<file path="src/rtl/timer_bank_if.sv">
// Memory-mapped slave bus between the south bridge and the timer bank.
// Word-addressed, single-cycle writes, combinational read data.
interface timer_bank_if;
    logic [29:0] Addr;
    logic        WE;
    logic [31:0] Din;
    logic [31:0] Dout;
    logic        Hit;

    modport master (output Addr, WE, Din, input Dout, Hit);
    modport slave  (input Addr, WE, Din, output Dout, Hit);
endinterface

</file>
<file path="src/rtl/timer_bank.sv">
// Bank of NUM_TIMERS independent down-counting timers with per-channel
// one-shot/auto-reload mode, interrupt mask and sticky pending bit.
module timer_bank #(
    parameter int          NUM_TIMERS = 2,
    parameter logic [31:0] BASE_ADDR  = 32'h0000_7F00,
    parameter int          CNT_WIDTH  = 32
) (
    input  logic                  clk,
    input  logic                  reset,
    timer_bank_if.slave           bus,
    output logic [NUM_TIMERS-1:0] IRQ,
    output logic                  IRQ_any
);
    typedef enum logic [1:0] {IDLE, LOAD, CNT, EXPIRE} state_t;

    // One bit wider than the address so a window ending at 4 GiB still compares correctly.
    localparam logic [32:0] END_ADDR = 33'(BASE_ADDR) + 33'(16 * NUM_TIMERS);

    logic [31:0] byte_addr;
    logic        hit;
    logic [3:0]  chan_sel;
    logic [1:0]  reg_sel;
    logic [31:0] rd_mux;
    logic [31:0] chan_rdata [NUM_TIMERS];

    assign byte_addr = {bus.Addr, 2'b00};
    assign hit       = (byte_addr >= BASE_ADDR) && ({1'b0, byte_addr} < END_ADDR);
    // Base is 16-byte aligned, so subtracting only bits [7:4] never needs a borrow.
    assign chan_sel  = byte_addr[7:4] - BASE_ADDR[7:4];
    assign reg_sel   = bus.Addr[1:0];
    assign bus.Hit   = hit;

    always_comb begin
        rd_mux = '0;
        for (int i = 0; i < NUM_TIMERS; i++) begin
            if (hit && (chan_sel == 4'(i))) begin
                rd_mux = chan_rdata[i];
            end
        end
    end

    assign bus.Dout = rd_mux;
    assign IRQ_any  = |IRQ;

    generate
        for (genvar gi = 0; gi < NUM_TIMERS; gi++) begin : g_chan
            state_t                 state_reg, state_next;
            logic                   en_reg, en_next;
            logic [1:0]             mode_reg, mode_next;
            logic                   im_reg, im_next;
            logic                   pend_reg, pend_next;
            logic [CNT_WIDTH-1:0]   preset_reg, preset_next;
            logic [CNT_WIDTH-1:0]   count_reg, count_next;
            logic                   sel;
            logic                   wr_ctrl, wr_preset, wr_status;

            assign sel       = hit && (chan_sel == 4'(gi));
            assign wr_ctrl   = bus.WE && sel && (reg_sel == 2'd0);
            assign wr_preset = bus.WE && sel && (reg_sel == 2'd1);
            assign wr_status = bus.WE && sel && (reg_sel == 2'd3);

            always_ff @(posedge clk) begin
                if (reset) begin
                    state_reg  <= IDLE;
                    en_reg     <= 1'b0;
                    mode_reg   <= 2'b00;
                    im_reg     <= 1'b0;
                    pend_reg   <= 1'b0;
                    preset_reg <= '0;
                    count_reg  <= '0;
                end else begin
                    state_reg  <= state_next;
                    en_reg     <= en_next;
                    mode_reg   <= mode_next;
                    im_reg     <= im_next;
                    pend_reg   <= pend_next;
                    preset_reg <= preset_next;
                    count_reg  <= count_next;
                end
            end

            always_comb begin
                state_next  = state_reg;
                en_next     = en_reg;
                mode_next   = mode_reg;
                im_next     = im_reg;
                pend_next   = pend_reg;
                preset_next = preset_reg;
                count_next  = count_reg;

                // Clear is applied before the FSM so a same-cycle expiry wins.
                if (wr_status && bus.Din[0]) begin
                    pend_next = 1'b0;
                end

                case (state_reg)
                    IDLE: ;
                    LOAD: begin
                        count_next = preset_reg;
                        state_next = CNT;
                    end
                    CNT: begin
                        if (count_reg != '0) begin
                            count_next = count_reg - CNT_WIDTH'(1);
                        end else begin
                            state_next = EXPIRE;
                            pend_next  = 1'b1;
                        end
                    end
                    EXPIRE: begin
                        if (mode_reg == 2'b01) begin
                            state_next = LOAD;
                        end else begin
                            state_next = IDLE;
                            en_next    = 1'b0;
                        end
                    end
                    default: state_next = IDLE;
                endcase

                if (wr_preset) begin
                    preset_next = bus.Din[CNT_WIDTH-1:0];
                end

                if (wr_ctrl) begin
                    mode_next = bus.Din[2:1];
                    im_next   = bus.Din[3];
                    if (!bus.Din[0]) begin
                        state_next = IDLE;
                        en_next    = 1'b0;
                        count_next = count_reg;
                    end else if (state_reg == IDLE) begin
                        state_next = LOAD;
                        en_next    = 1'b1;
                    end
                end
            end

            assign chan_rdata[gi] = (reg_sel == 2'd0) ? {28'd0, im_reg, mode_reg, en_reg} :
                                    (reg_sel == 2'd1) ? 32'(preset_reg) :
                                    (reg_sel == 2'd2) ? 32'(count_reg) :
                                                        {31'd0, pend_reg};

            assign IRQ[gi] = pend_reg & im_reg;
        end
    endgenerate
endmodule

</file>
<file path="src/flat_wrapper.sv">
// flat-port wrapper written by rule: the top's interface ports become plain ports
module timer_bank_flat 
#(
    parameter int          NUM_TIMERS = 2,
    parameter logic [31:0] BASE_ADDR  = 32'h0000_7F00,
    parameter int          CNT_WIDTH  = 32
)
  (clk, reset, IRQ, IRQ_any, bus_Addr, bus_WE, bus_Din, bus_Dout, bus_Hit);
  timer_bank_if bus_i ();
  input  logic clk;
  input  logic reset;
  output logic [NUM_TIMERS-1:0] IRQ;
  output logic IRQ_any;
  input wire logic [$bits(bus_i.Addr)-1:0] bus_Addr;
  input wire logic [$bits(bus_i.WE)-1:0] bus_WE;
  input wire logic [$bits(bus_i.Din)-1:0] bus_Din;
  output wire logic [$bits(bus_i.Dout)-1:0] bus_Dout;
  output wire logic [$bits(bus_i.Hit)-1:0] bus_Hit;
  assign bus_i.Addr = bus_Addr;
  assign bus_i.WE = bus_WE;
  assign bus_i.Din = bus_Din;
  assign bus_Dout = bus_i.Dout;
  assign bus_Hit = bus_i.Hit;
  timer_bank #(.NUM_TIMERS(NUM_TIMERS), .BASE_ADDR(BASE_ADDR), .CNT_WIDTH(CNT_WIDTH)) u_core (.clk(clk), .reset(reset), .bus(bus_i), .IRQ(IRQ), .IRQ_any(IRQ_any));
endmodule
</file>
<file path="config.mk">
export PLATFORM = asap7
export DESIGN_NAME = timer_bank_flat
export DESIGN_NICKNAME = d
export VERILOG_FILES = /design/src/rtl/timer_bank_if.sv /design/src/rtl/timer_bank.sv /design/src/flat_wrapper.sv
export SDC_FILE = /design/constraint.sdc
export NUM_CORES = 1
export LEC_CHECK = 0
export ABC_AREA = 1
export BUFFER_PORTS_ARGS = -buffer_cell BUFx2_ASAP7_75t_R
export CORE_MARGIN = 0.5
export CORE_UTILIZATION = 25
export CORNER = WC
export DETAILED_ROUTE_END_ITERATION = 8
export PLACE_DENSITY = 0.49
export SYNTH_ARGS = -nofsm -noshare
export SYNTH_HDL_FRONTEND = slang
export SYNTH_SLANG_ARGS = --single-unit
</file>
<file path="constraint.sdc">
# times in ps, capacitances in fF
create_clock -name clk -period 720 [get_ports clk]
set_input_delay 144 -clock clk [delete_from_list [all_inputs] [get_ports clk]]
set_output_delay 144 -clock clk [all_outputs]
set_load 10 [all_outputs]
</file>
==> impl_metrics.py, run 1 <==
metrics = {
    "synthesis": {
        "synthTopCellsByArea": "DFFHQNx1 27%, NOR2x1 8.3%, AO21x1 7.6%, AO22x1 7.6%, OAI21x1 7.3%",
        "synthCells": 1308,
        "async_reset_ff_frac": 0,
        "yosys.area.top_type_share": 0.2742,
        "syn-cell-area_sq_um": 151.0,
        "synth-seq-area-share": 0.2742,
        "ys_ff_latch": 142,
        "yosys_warnings": 1,
        "synth_top_cell_by_area": "DFFHQNx1",
        "ys_types": 34,
        "synth_commonest_cells": "176 x INVx1, 144 x NOR2x1, 142 x DFFHQNx1",
        "syn_nets": 1373,
        "ys.flop_type": "DFFHQNx1",
        "synth.avg_cell_area_sq_um": 0.1155,
        "yosysMostFrequentCell": "INVx1",
    },
    "layout": {
        "drive_above_1_share": 0.2505,
        "syn_to_final_growth_pct": 10.48,
        "fin_area_sq_um": 166.9,
        "final_nets": 1437,
        "antenna_cells": 0,
    },
    "die": {
        "initial_core_util": 0.2535,
        "rows": 90,
        "fp.dieW_um": 25.58,
        "core_sq_um": 595.7,
        "die_y_um": 25.58,
        "pin_count": 101,
        "die_area_sq_um": 654.3,
    },
    "global_route": {
        "grt_remaining_overflow": 0,
        "grt_pass1_wl_um": 5980,
        "grt_pass1_vias": 10210,
        "grt_usage": 0.07539,
        "grt_max_degree": 65,
    },
    "power_and_ir_drop": {
        "leakage_nw": 2390,
        "seqPwrFrac": 0.411,
        "swShare": 0.2217,
        "intPower_uw": 348.5,
        "powerDensity_nw_per_um2": 2702,
        "vdd_ir_drop_max_mv": 1.855,
        "combinationalPowerShare": 0.044,
        "switchingPower_uw": 99.94,
        "p_clk_frac": 0.545,
    },
    "timing": {
        "period_needed_ps": 700.0,
        "finClkSkew_ps": 8.729,
        "fmax_ghz": 1.429,
        "rsz0062_at_grt": "no",
        "maxSlewHeadroom": 0.2119,
        "worst_pin_slew_ps": 252.2,
        "fin_setup_tns_ps": 0,
        "finalCritPeriodShare": 0.9722,
        "setup_violations": 0,
        "finalHoldViolations": 0,
        "slew_violations": 0,
    },
    "routing": {
        "wl_m4_um": 308,
        "vias": 11290,
        "drt_iter0_markers": 169,
        "ant_nets": 0,
        "wl_m2_um": 1769,
        "avgViaCountPerCell": 7.215,
        "wl_um": 4028,
        "route.m3.wl_um": 1913,
        "drc": 0,
        "dr.pass1.iters": 4,
        "top_layer": "M5",
        "wl_per_cell_um": 2.574,
    },
    "worst_setup_path": {
        "end_kind": "output pin",
        "path_delay_family": "simple AND/OR/NAND/NOR gates",
        "max_stage_delay_ps": 89,
        "worst_ep_required_time_ps": 576,
        "critPathKind": "in2out",
        "arrival_ps": 556,
        "crit_path_max_fanout": 21,
        "reg2reg_depth": 10,
        "r2r_end": "u_core.g_chan[0].count_reg[15]$_SDFFE_PP0P_",
        "r2r_slack_ps": 103,
        "crit_chain": "BUFx2 -> INVx1 -> AND4x1 -> AND4x1 -> AND3x1 -> BUFx3 -> AOI22x1 -> OAI21x1 -> BUFx2",
        "path_buf_inv": 4,
        "reg2reg_from": "u_core.g_chan[0].count_reg[0]$_SDFFE_PP0P_",
        "critPathSlowestCell": "AND3x1",
        "cp-start-kind": "input port",
    },
    "placed_design": {
        "dp_hpwl_um": 2910,
        "io_buffer_count": 100,
        "dpl_cell_area_sq_um": 159.6,
        "gp_congestion": 0.5562,
    },
    "clock_tree": {
        "post_cts_resized": 0,
        "cts_max_level": 4,
        "post-cts-setup-buffer-count": 0,
        "clock-sinks": 142,
        "cts_buffers": 17,
        "clk_path_buf_depth": 2,
        "path_clk_slew_ps": 19,
        "cts_tree": "built",
        "cts_hold_buf": 0,
        "clock_latency_ps": 115,
        "cts-root-buf": "BUFx8",
    },
    "hold_path": {
        "whs_path_depth": 3,
        "hold_start": "bus_Din[30]",
        "hold_end": "u_core.g_chan[1].preset_reg[30]$_SDFFE_PP0P_",
        "holdCritPathClass": "in2reg",
    },
    "status": {
        "status": "finished clean",
    },
    "flow_run": {
        "maxCapViolations": 0,
    },
}
==> per-stage QoR <==
| step | setup slack (ps) | hold WS, ps | util | std cells | total power, mW |
|---|---|---|---|---|---|
| global placement | 31.37 | 105.3 | 0.2679 | 1533 | 0.2110 |
| CTS | 28.81 | 86.70 | 0.2801 | 1565 | 0.4539 |
| detailed placement | 28.97 | 106.2 | 0.2679 | 1533 | 0.2110 |
| floorplan | 105.4 | 96.38 | - | 1308 | 0.2019 |
| finish | 20.03 | 89.74 | 0.2801 | 1565 | 0.4508 |
| global route | 12.20 | 85.21 | 0.2801 | 1565 | 0.4611 |
==> worst max-delay path by stage <==
stage	from	to	slack, ps	cells after the start
after floorplan	bus_Addr[16]	bus_Dout[0]	105	7
after global placement	bus_Addr[16]	bus_Dout[4]	31	8
after detailed placement	bus_Addr[16]	bus_Dout[14]	29	8
after CTS	bus_Addr[16]	bus_Dout[14]	29	8
after global routing	bus_Addr[16]	bus_Dout[30]	12	9
final	bus_Addr[16]	bus_Dout[30]	20	9
==> per-layer routing <==
metal	vias to the layer above	track usage
M1	4423	-
M5	0	0.01076
M6	0	0
M3	463	0.1470
M7	-	0
M4	43	0.02490
M2	6363	0.1836
==> tightest hold or removal path: cells and delay by family <==
| family | cells | cell delay [ps] |
|---|---|---|
| buf+inv | 1 | 24 |
| simple gates | 1 | 27 |
| compound gates | 1 | 29 |
==> placed cells by master (no fill, tap or decap), drive strengths merged, types with 82 or more instances in the layout <==
| cell | synthesis | routed |
|---|---|---|
| AND2 | 113 | 113 |
| OAI21 | 94 | 94 |
| AOI21 | 82 | 82 |
| NAND2 | 137 | 137 |
| NOR2 | 149 | 149 |
| INV | 178 | 185 |
| AO21 | 131 | 131 |
| BUF | 82 | 152 |
| AO22 | 87 | 87 |
| DFFHQN | 142 | 142 |
==> area by class of cell <==
class                   instances  area (sq um)
clock inverters                 7        0.5395
repair buffers                127         9.929
fillers                      2717         428.9
inverters                     178         7.873
multi-input cells             906         95.13
flip-flops and latches        142         41.41
clock buffers                  25         6.736
well taps                     180         5.249
==> logic make-up after synthesis <==
| family | count (synthesis) | share of synthesized area |
|---|---|---|
| AND/OR/NAND/NOR | 455 | 0.2908 |
| XOR/XNOR | 13 | 0.01380 |
| buffers and inverters | 260 | 0.09596 |
| AO/OA/AOI/OAI | 438 | 0.3253 |
| flip-flops | 142 | 0.2742 |
==> power groups by stage <==
stage	clock network (mW)	logic, mW	registers (mW)
floorplan	0	0.0111	0.191
global placement	0	0.0203	0.191
detailed placement	0	0.0203	0.191
CTS	0.248	0.0203	0.185
global route	0.255	0.0211	0.185
finish	0.246	0.0200	0.185
Note: power is estimated with default switching activity, not from simulation.
==> inputs of run 2 (changes only) <==
MAX_ROUTING_LAYER = M5   (was unset)
==> run 2 against run 1 <==
Hold slack worse by 14 ps. Via count decreased by 1.2%. Utilization rose by 0.15 points. Clock skew rose by 0.16 ps. Combinational power hardly changed. Die area did not move. Worst setup slack improved by 6.4 ps.
==> impl_metrics.py, run 2 (same netlist as run 1, synthesis figures left out) <==
metrics = {
    "power_and_ir_drop": {
        "vdd_ir_drop_max_mv": 1.859,
        "total_power_uw": 475.3,
        "leakage_nw": 2413,
        "p_clk_frac": 0.568,
        "powerDensity_nw_per_um2": 2833,
        "swShare": 0.2110,
        "seqPwrFrac": 0.390,
        "combinationalPowerShare": 0.042,
        "intPower_uw": 372.6,
        "switchingPower_uw": 100.3,
    },
    "clock_tree": {
        "cts_tree": "built",
        "cts_max_level": 4,
        "post-cts-setup-buffer-count": 0,
        "cts_buffers": 17,
        "clock-sinks": 142,
        "cts_hold_buf": 0,
        "post_cts_resized": 0,
        "path_clk_slew_ps": 20,
        "cts-root-buf": "BUFx8",
        "clk_path_buf_depth": 2,
        "clock_latency_ps": 116,
    },
    "timing": {
        "worst_pin_slew_ps": 268.7,
        "finClkSkew_ps": 8.893,
        "rsz0062_at_grt": "no",
        "fmax_ghz": 1.442,
        "finalCritPeriodShare": 0.9633,
        "finalHoldViolations": 0,
        "slew_violations": 0,
        "setup_violations": 0,
        "holdWs_ps": 76.15,
        "fin_setup_tns_ps": 0,
        "period_needed_ps": 693.6,
        "maxSlewHeadroom": 0.1604,
    },
    "worst_setup_path": {
        "crit_path_max_fanout": 21,
        "critPathKind": "in2out",
        "end_kind": "output pin",
        "crit_chain": "BUFx2 -> INVx1 -> AND4x1 -> AND4x1 -> AND3x1 -> BUFx3 -> AOI22x1 -> OAI21x1 -> BUFx2",
        "startpoint": "bus_Addr[16]",
        "cp-start-kind": "input port",
        "max_stage_delay_ps": 85,
        "critPathSlowestCell": "AND3x1",
        "path_buf_inv": 4,
        "reg2reg_from": "u_core.g_chan[0].count_reg[0]$_SDFFE_PP0P_",
        "path_delay_family": "simple AND/OR/NAND/NOR gates",
        "arrival_ps": 550,
        "worst_ep_required_time_ps": 576,
    },
    "layout": {
        "final_util": 0.2816,
        "antenna_cells": 0,
        "drive_above_1_share": 0.2505,
        "fin_cells": 1565,
        "final_nets": 1438,
        "final_common_cell": "INVx1",
        "mostFrequentLayoutCells": "174 x INVx1, 144 x NOR2x1, 142 x DFFHQNx1",
        "syn_to_final_growth_pct": 11.09,
    },
    "die": {
        "initial_core_util": 0.2535,
        "die_y_um": 25.58,
        "rows": 90,
        "core_sq_um": 595.7,
        "pin_count": 101,
        "fp.dieW_um": 25.58,
        "die_area_sq_um": 654.3,
    },
    "routing": {
        "dr.pass1.iters": 6,
        "wl_per_cell_um": 2.567,
        "vias": 11160,
        "wl_um": 4018,
        "drc": 0,
        "drt_iter0_markers": 174,
        "avgViaCountPerCell": 7.129,
        "ant_nets": 0,
    },
    "global_route": {
        "grt_remaining_overflow": 0,
        "grt_usage": 0.09716,
        "grt_pass1_wl_um": 5936,
        "grt_pass1_vias": 10140,
        "grt_max_degree": 65,
    },
    "placed_design": {
        "gp_congestion": 0.6047,
        "io_buffer_count": 100,
        "placedCellCount": 1534,
        "dp_hpwl_um": 2917,
    },
    "status": {
        "status": "finished clean",
    },
    "flow_run": {
        "maxCapViolations": 0,
    },
    "hold_path": {
        "hold_start": "reset",
        "holdCritPathClass": "in2reg",
    },
}
[run 2: cell count changes in the layout (fill, tap and decap cells not counted)]
cell,change
BUFx3,-1
BUFx10,+1
BUFx6f,+1
INVx3,-3
BUFx24,+2
[run 2: worst register-to-register path: stages (launching register included)]
cell and delay [ps]:
DFFHQNx1 116, NAND2x2 30, NOR2x2 32, NAND2x2 31, NOR2x2 47, NAND3x2 38
NOR2x2 35, AND3x1 62, BUFx3 121, OAI21x1 54, AOI21x1 24
[run 2: worst paths after layout]
kind / to / slack [ps] / depth (start not counted)
worst max register to register: u_core.g_chan[0].count_reg[15]$_SDFFE_PP0P_ / 97 / 10
worst min-delay path: u_core.g_chan[1].count_reg[1]$_SDFFE_PP0P_ / 76 / 2
worst max-delay path: bus_Dout[30] / 26 / 9
worst min register to register: u_core.g_chan[0].count_reg[2]$_SDFFE_PP0P_ / 105 / 3
[run 2: per-stage QoR]
step	area (sq um)	setup slack, ps
after floorplan	151.0	105.4
after global placement	159.7	31.56
after detailed placement	159.7	29.78
after CTS	167.8	29.78
after global routing	167.8	7.707
final	167.8	26.45
[run 2: final cells by class]
cell class,count,area [sq um]
well taps,180,5.249
clock buffers,27,7.742
clock inverters,4,0.3208
inverters,178,7.873
repair buffers,128,10.06
multi-input cells,906,95.13
flip-flops and latches,142,41.41
fillers,2687,428.0
[run 2: power by group through the flow]
stage | logic [mW] | registers [mW] | clock network, mW
4_1_cts | 0.0204 | 0.185 | 0.273
3_5_place_dp | 0.0204 | 0.191 | 0
2_1_floorplan | 0.0111 | 0.191 | 0
5_1_grt | 0.0212 | 0.185 | 0.279
3_3_place_gp | 0.0204 | 0.191 | 0
6_report | 0.0201 | 0.185 | 0.270
[run 2: metal layers]
layer  vias to the layer above  GRT usage  routed length [um]
M4                          53    0.02181                 313
M6                           0          -                   0
M1                        4424          -                   -
M3                         475     0.1442                1875
M5                           0    0.01212                  53
M2                        6205     0.1859                1776
M7                           -          -                   0
==> inputs of run 3 (changes only) <==
clock period = 850 ps   (was 720 ps; I/O delays follow)
==> run 3 against run 2 <==
Clock-buffer cell count shrank 7. Combinational power shrank 15%. Design area is essentially flat. Clock power shrank 19%. Cell count is essentially flat. Die area is the same. Critical path type unchanged. Non-clock buffer count is the same. Via count grew 1.1%. Wire length shrank 0.65%. Register-to-register slack gained 87 ps. Utilization is essentially flat. Highest routed layer unchanged.
==> impl_metrics.py, run 3 (same netlist as run 1, synthesis figures left out) <==
metrics = {
    "status": {
        "status": "finished clean",
    },
    "worst_setup_path": {
        "worst_ep_required_time_ps": 680,
        "arrival_ps": 604,
        "end_kind": "output pin",
        "cp-start-kind": "input port",
        "crit_path_max_fanout": 20,
        "reg2reg_from": "u_core.g_chan[1].count_reg[0]$_SDFFE_PP0P_",
        "r2r_end": "u_core.g_chan[1].count_reg[8]$_SDFFE_PP0P_",
        "r2r_slack_ps": 184,
        "reg2reg_depth": 11,
        "critPathKind": "in2out",
    },
    "placed_design": {
        "dpl_cell_area_sq_um": 159.7,
        "dp_hpwl_um": 2901,
        "io_buffer_count": 100,
        "gp_congestion": 0.6074,
    },
    "die": {
        "die_y_um": 25.58,
        "fp.dieW_um": 25.58,
        "die_area_sq_um": 654.3,
        "initial_core_util": 0.2535,
        "rows": 90,
        "core_sq_um": 595.7,
        "pin_count": 101,
    },
    "global_route": {
        "grt_pass1_wl_um": 5882,
        "grt_remaining_overflow": 0,
        "grt_max_degree": 65,
        "grt_usage": 0.09596,
        "grt_pass1_vias": 10250,
    },
    "routing": {
        "wl_per_cell_um": 2.549,
        "wl_m2_um": 1793,
        "avgViaCountPerCell": 7.204,
        "wl_um": 3992,
        "dr.pass1.iters": 3,
        "drc": 0,
        "wl_m4_um": 275,
        "vias": 11280,
        "drt_iter0_markers": 189,
        "route.m3.wl_um": 1868,
        "ant_nets": 0,
    },
    "power_and_ir_drop": {
        "vdd_ir_drop_max_mv": 1.624,
        "seqPwrFrac": 0.398,
        "p_clk_frac": 0.559,
        "leakage_nw": 2407,
        "powerDensity_nw_per_um2": 2348,
        "swShare": 0.2320,
        "combinationalPowerShare": 0.043,
        "intPower_uw": 300.3,
        "switchingPower_uw": 91.43,
    },
    "layout": {
        "drive_above_1_share": 0.2511,
        "final_common_cell": "INVx1",
        "antenna_cells": 0,
        "final.fill_count": 2699,
        "final_nets": 1438,
        "syn_to_final_growth_pct": 11.13,
        "mostFrequentLayoutCells": "174 x INVx1, 144 x NOR2x1, 142 x DFFHQNx1",
        "seqCellArea_sq_um": 41.41,
        "multi_input_area_sq_um": 95.13,
        "fin_area_sq_um": 167.8,
    },
    "clock_tree": {
        "cts_max_level": 4,
        "cts-root-buf": "BUFx8",
        "cts_hold_buf": 0,
        "clk_path_buf_depth": 2,
        "cts_tree": "built",
        "post-cts-setup-buffer-count": 0,
        "clock_latency_ps": 116,
        "cts_buffers": 17,
        "clock-sinks": 142,
        "path_clk_slew_ps": 20,
        "post_cts_resized": 0,
    },
    "timing": {
        "finalHoldViolations": 0,
        "worst_pin_slew_ps": 266.6,
        "maxSlewHeadroom": 0.1669,
        "finalCritPeriodShare": 0.9111,
        "fmax_ghz": 1.291,
        "fin_setup_tns_ps": 0,
        "slew_violations": 0,
        "period_needed_ps": 774.5,
        "finClkSkew_ps": 8.680,
        "setup_violations": 0,
        "rsz0062_at_grt": "no",
    },
    "hold_path": {
        "hold_end": "u_core.g_chan[1].en_reg$_SDFF_PP0_",
        "hold_start": "u_core.g_chan[1].en_reg$_SDFF_PP0_",
        "holdCritPathClass": "reg2reg",
        "whs_path_depth": 3,
    },
    "flow_run": {
        "maxCapViolations": 0,
    },
}
## run 3: cell count changes in the layout (fill, tap and decap cells not counted), sizes merged
| cell | change |
|---|---|
| INV | +6 |
| CKINVDC | +2 |
| BUF | -7 |
## run 3: how the worst max path moves through the flow
| stage | from | to | slack (ps) | cells past startpoint |
|---|---|---|---|---|
| after floorplan | bus_Addr[16] | bus_Dout[0] | 183 | 7 |
| after global placement | bus_Addr[16] | bus_Dout[29] | 91 | 8 |
| after detailed placement | bus_Addr[16] | bus_Dout[28] | 83 | 8 |
| after CTS | bus_Addr[16] | bus_Dout[28] | 83 | 8 |
| after global routing | bus_Addr[16] | bus_Dout[28] | 62 | 8 |
| final | bus_Addr[16] | bus_Dout[14] | 76 | 8 |
## run 3: routing by layer
layer	global-route usage	part of all wire
M6	-	0
M5	0.01224	0.014
M3	0.1431	0.47
M7	-	0
M4	0.02175	0.069
M2	0.1822	0.45
## run 3: final cells by class
type / count / area share
multi-input cells: 906 / 0.5668
flip-flops and latches: 142 / 0.2467
repair buffers: 128 / 0.05976
inverters: 178 / 0.04691
clock buffers: 20 / 0.03944
well taps: 180 / 0.03127
clock inverters: 12 / 0.009121
## run 3: worst max-delay path, cell delays in order
cell	delay [ps]
BUFx2	24
INVx1	18
AND4x1	44
AND4x1	55
AND3x1	93
BUFx2	84
AO22x1	50
BUFx2	61
## run 3: per-stage QoR
stage / instances / hold slack [ps] / total power, mW / utilization / setup WS [ps]
after floorplan: 1308 / 96.38 / 0.1713 / - / 183.4
after global placement: 1534 / 103.6 / 0.1788 / 0.2681 / 90.88
after detailed placement: 1534 / 104.2 / 0.1789 / 0.2681 / 83.11
after CTS: 1566 / 104.6 / 0.3961 / 0.2817 / 83.11
after global routing: 1566 / 110.1 / 0.4025 / 0.2817 / 61.60
final: 1566 / 103.8 / 0.3942 / 0.2817 / 75.53
## run 3: power groups by stage
stage	combinational (mW)	sequential (mW)	clock, mW
finish	0.0170	0.157	0.220
global route	0.0179	0.157	0.228
CTS	0.0173	0.157	0.222
detailed placement	0.0173	0.162	0
global placement	0.0172	0.162	0
floorplan	0.00970	0.162	0
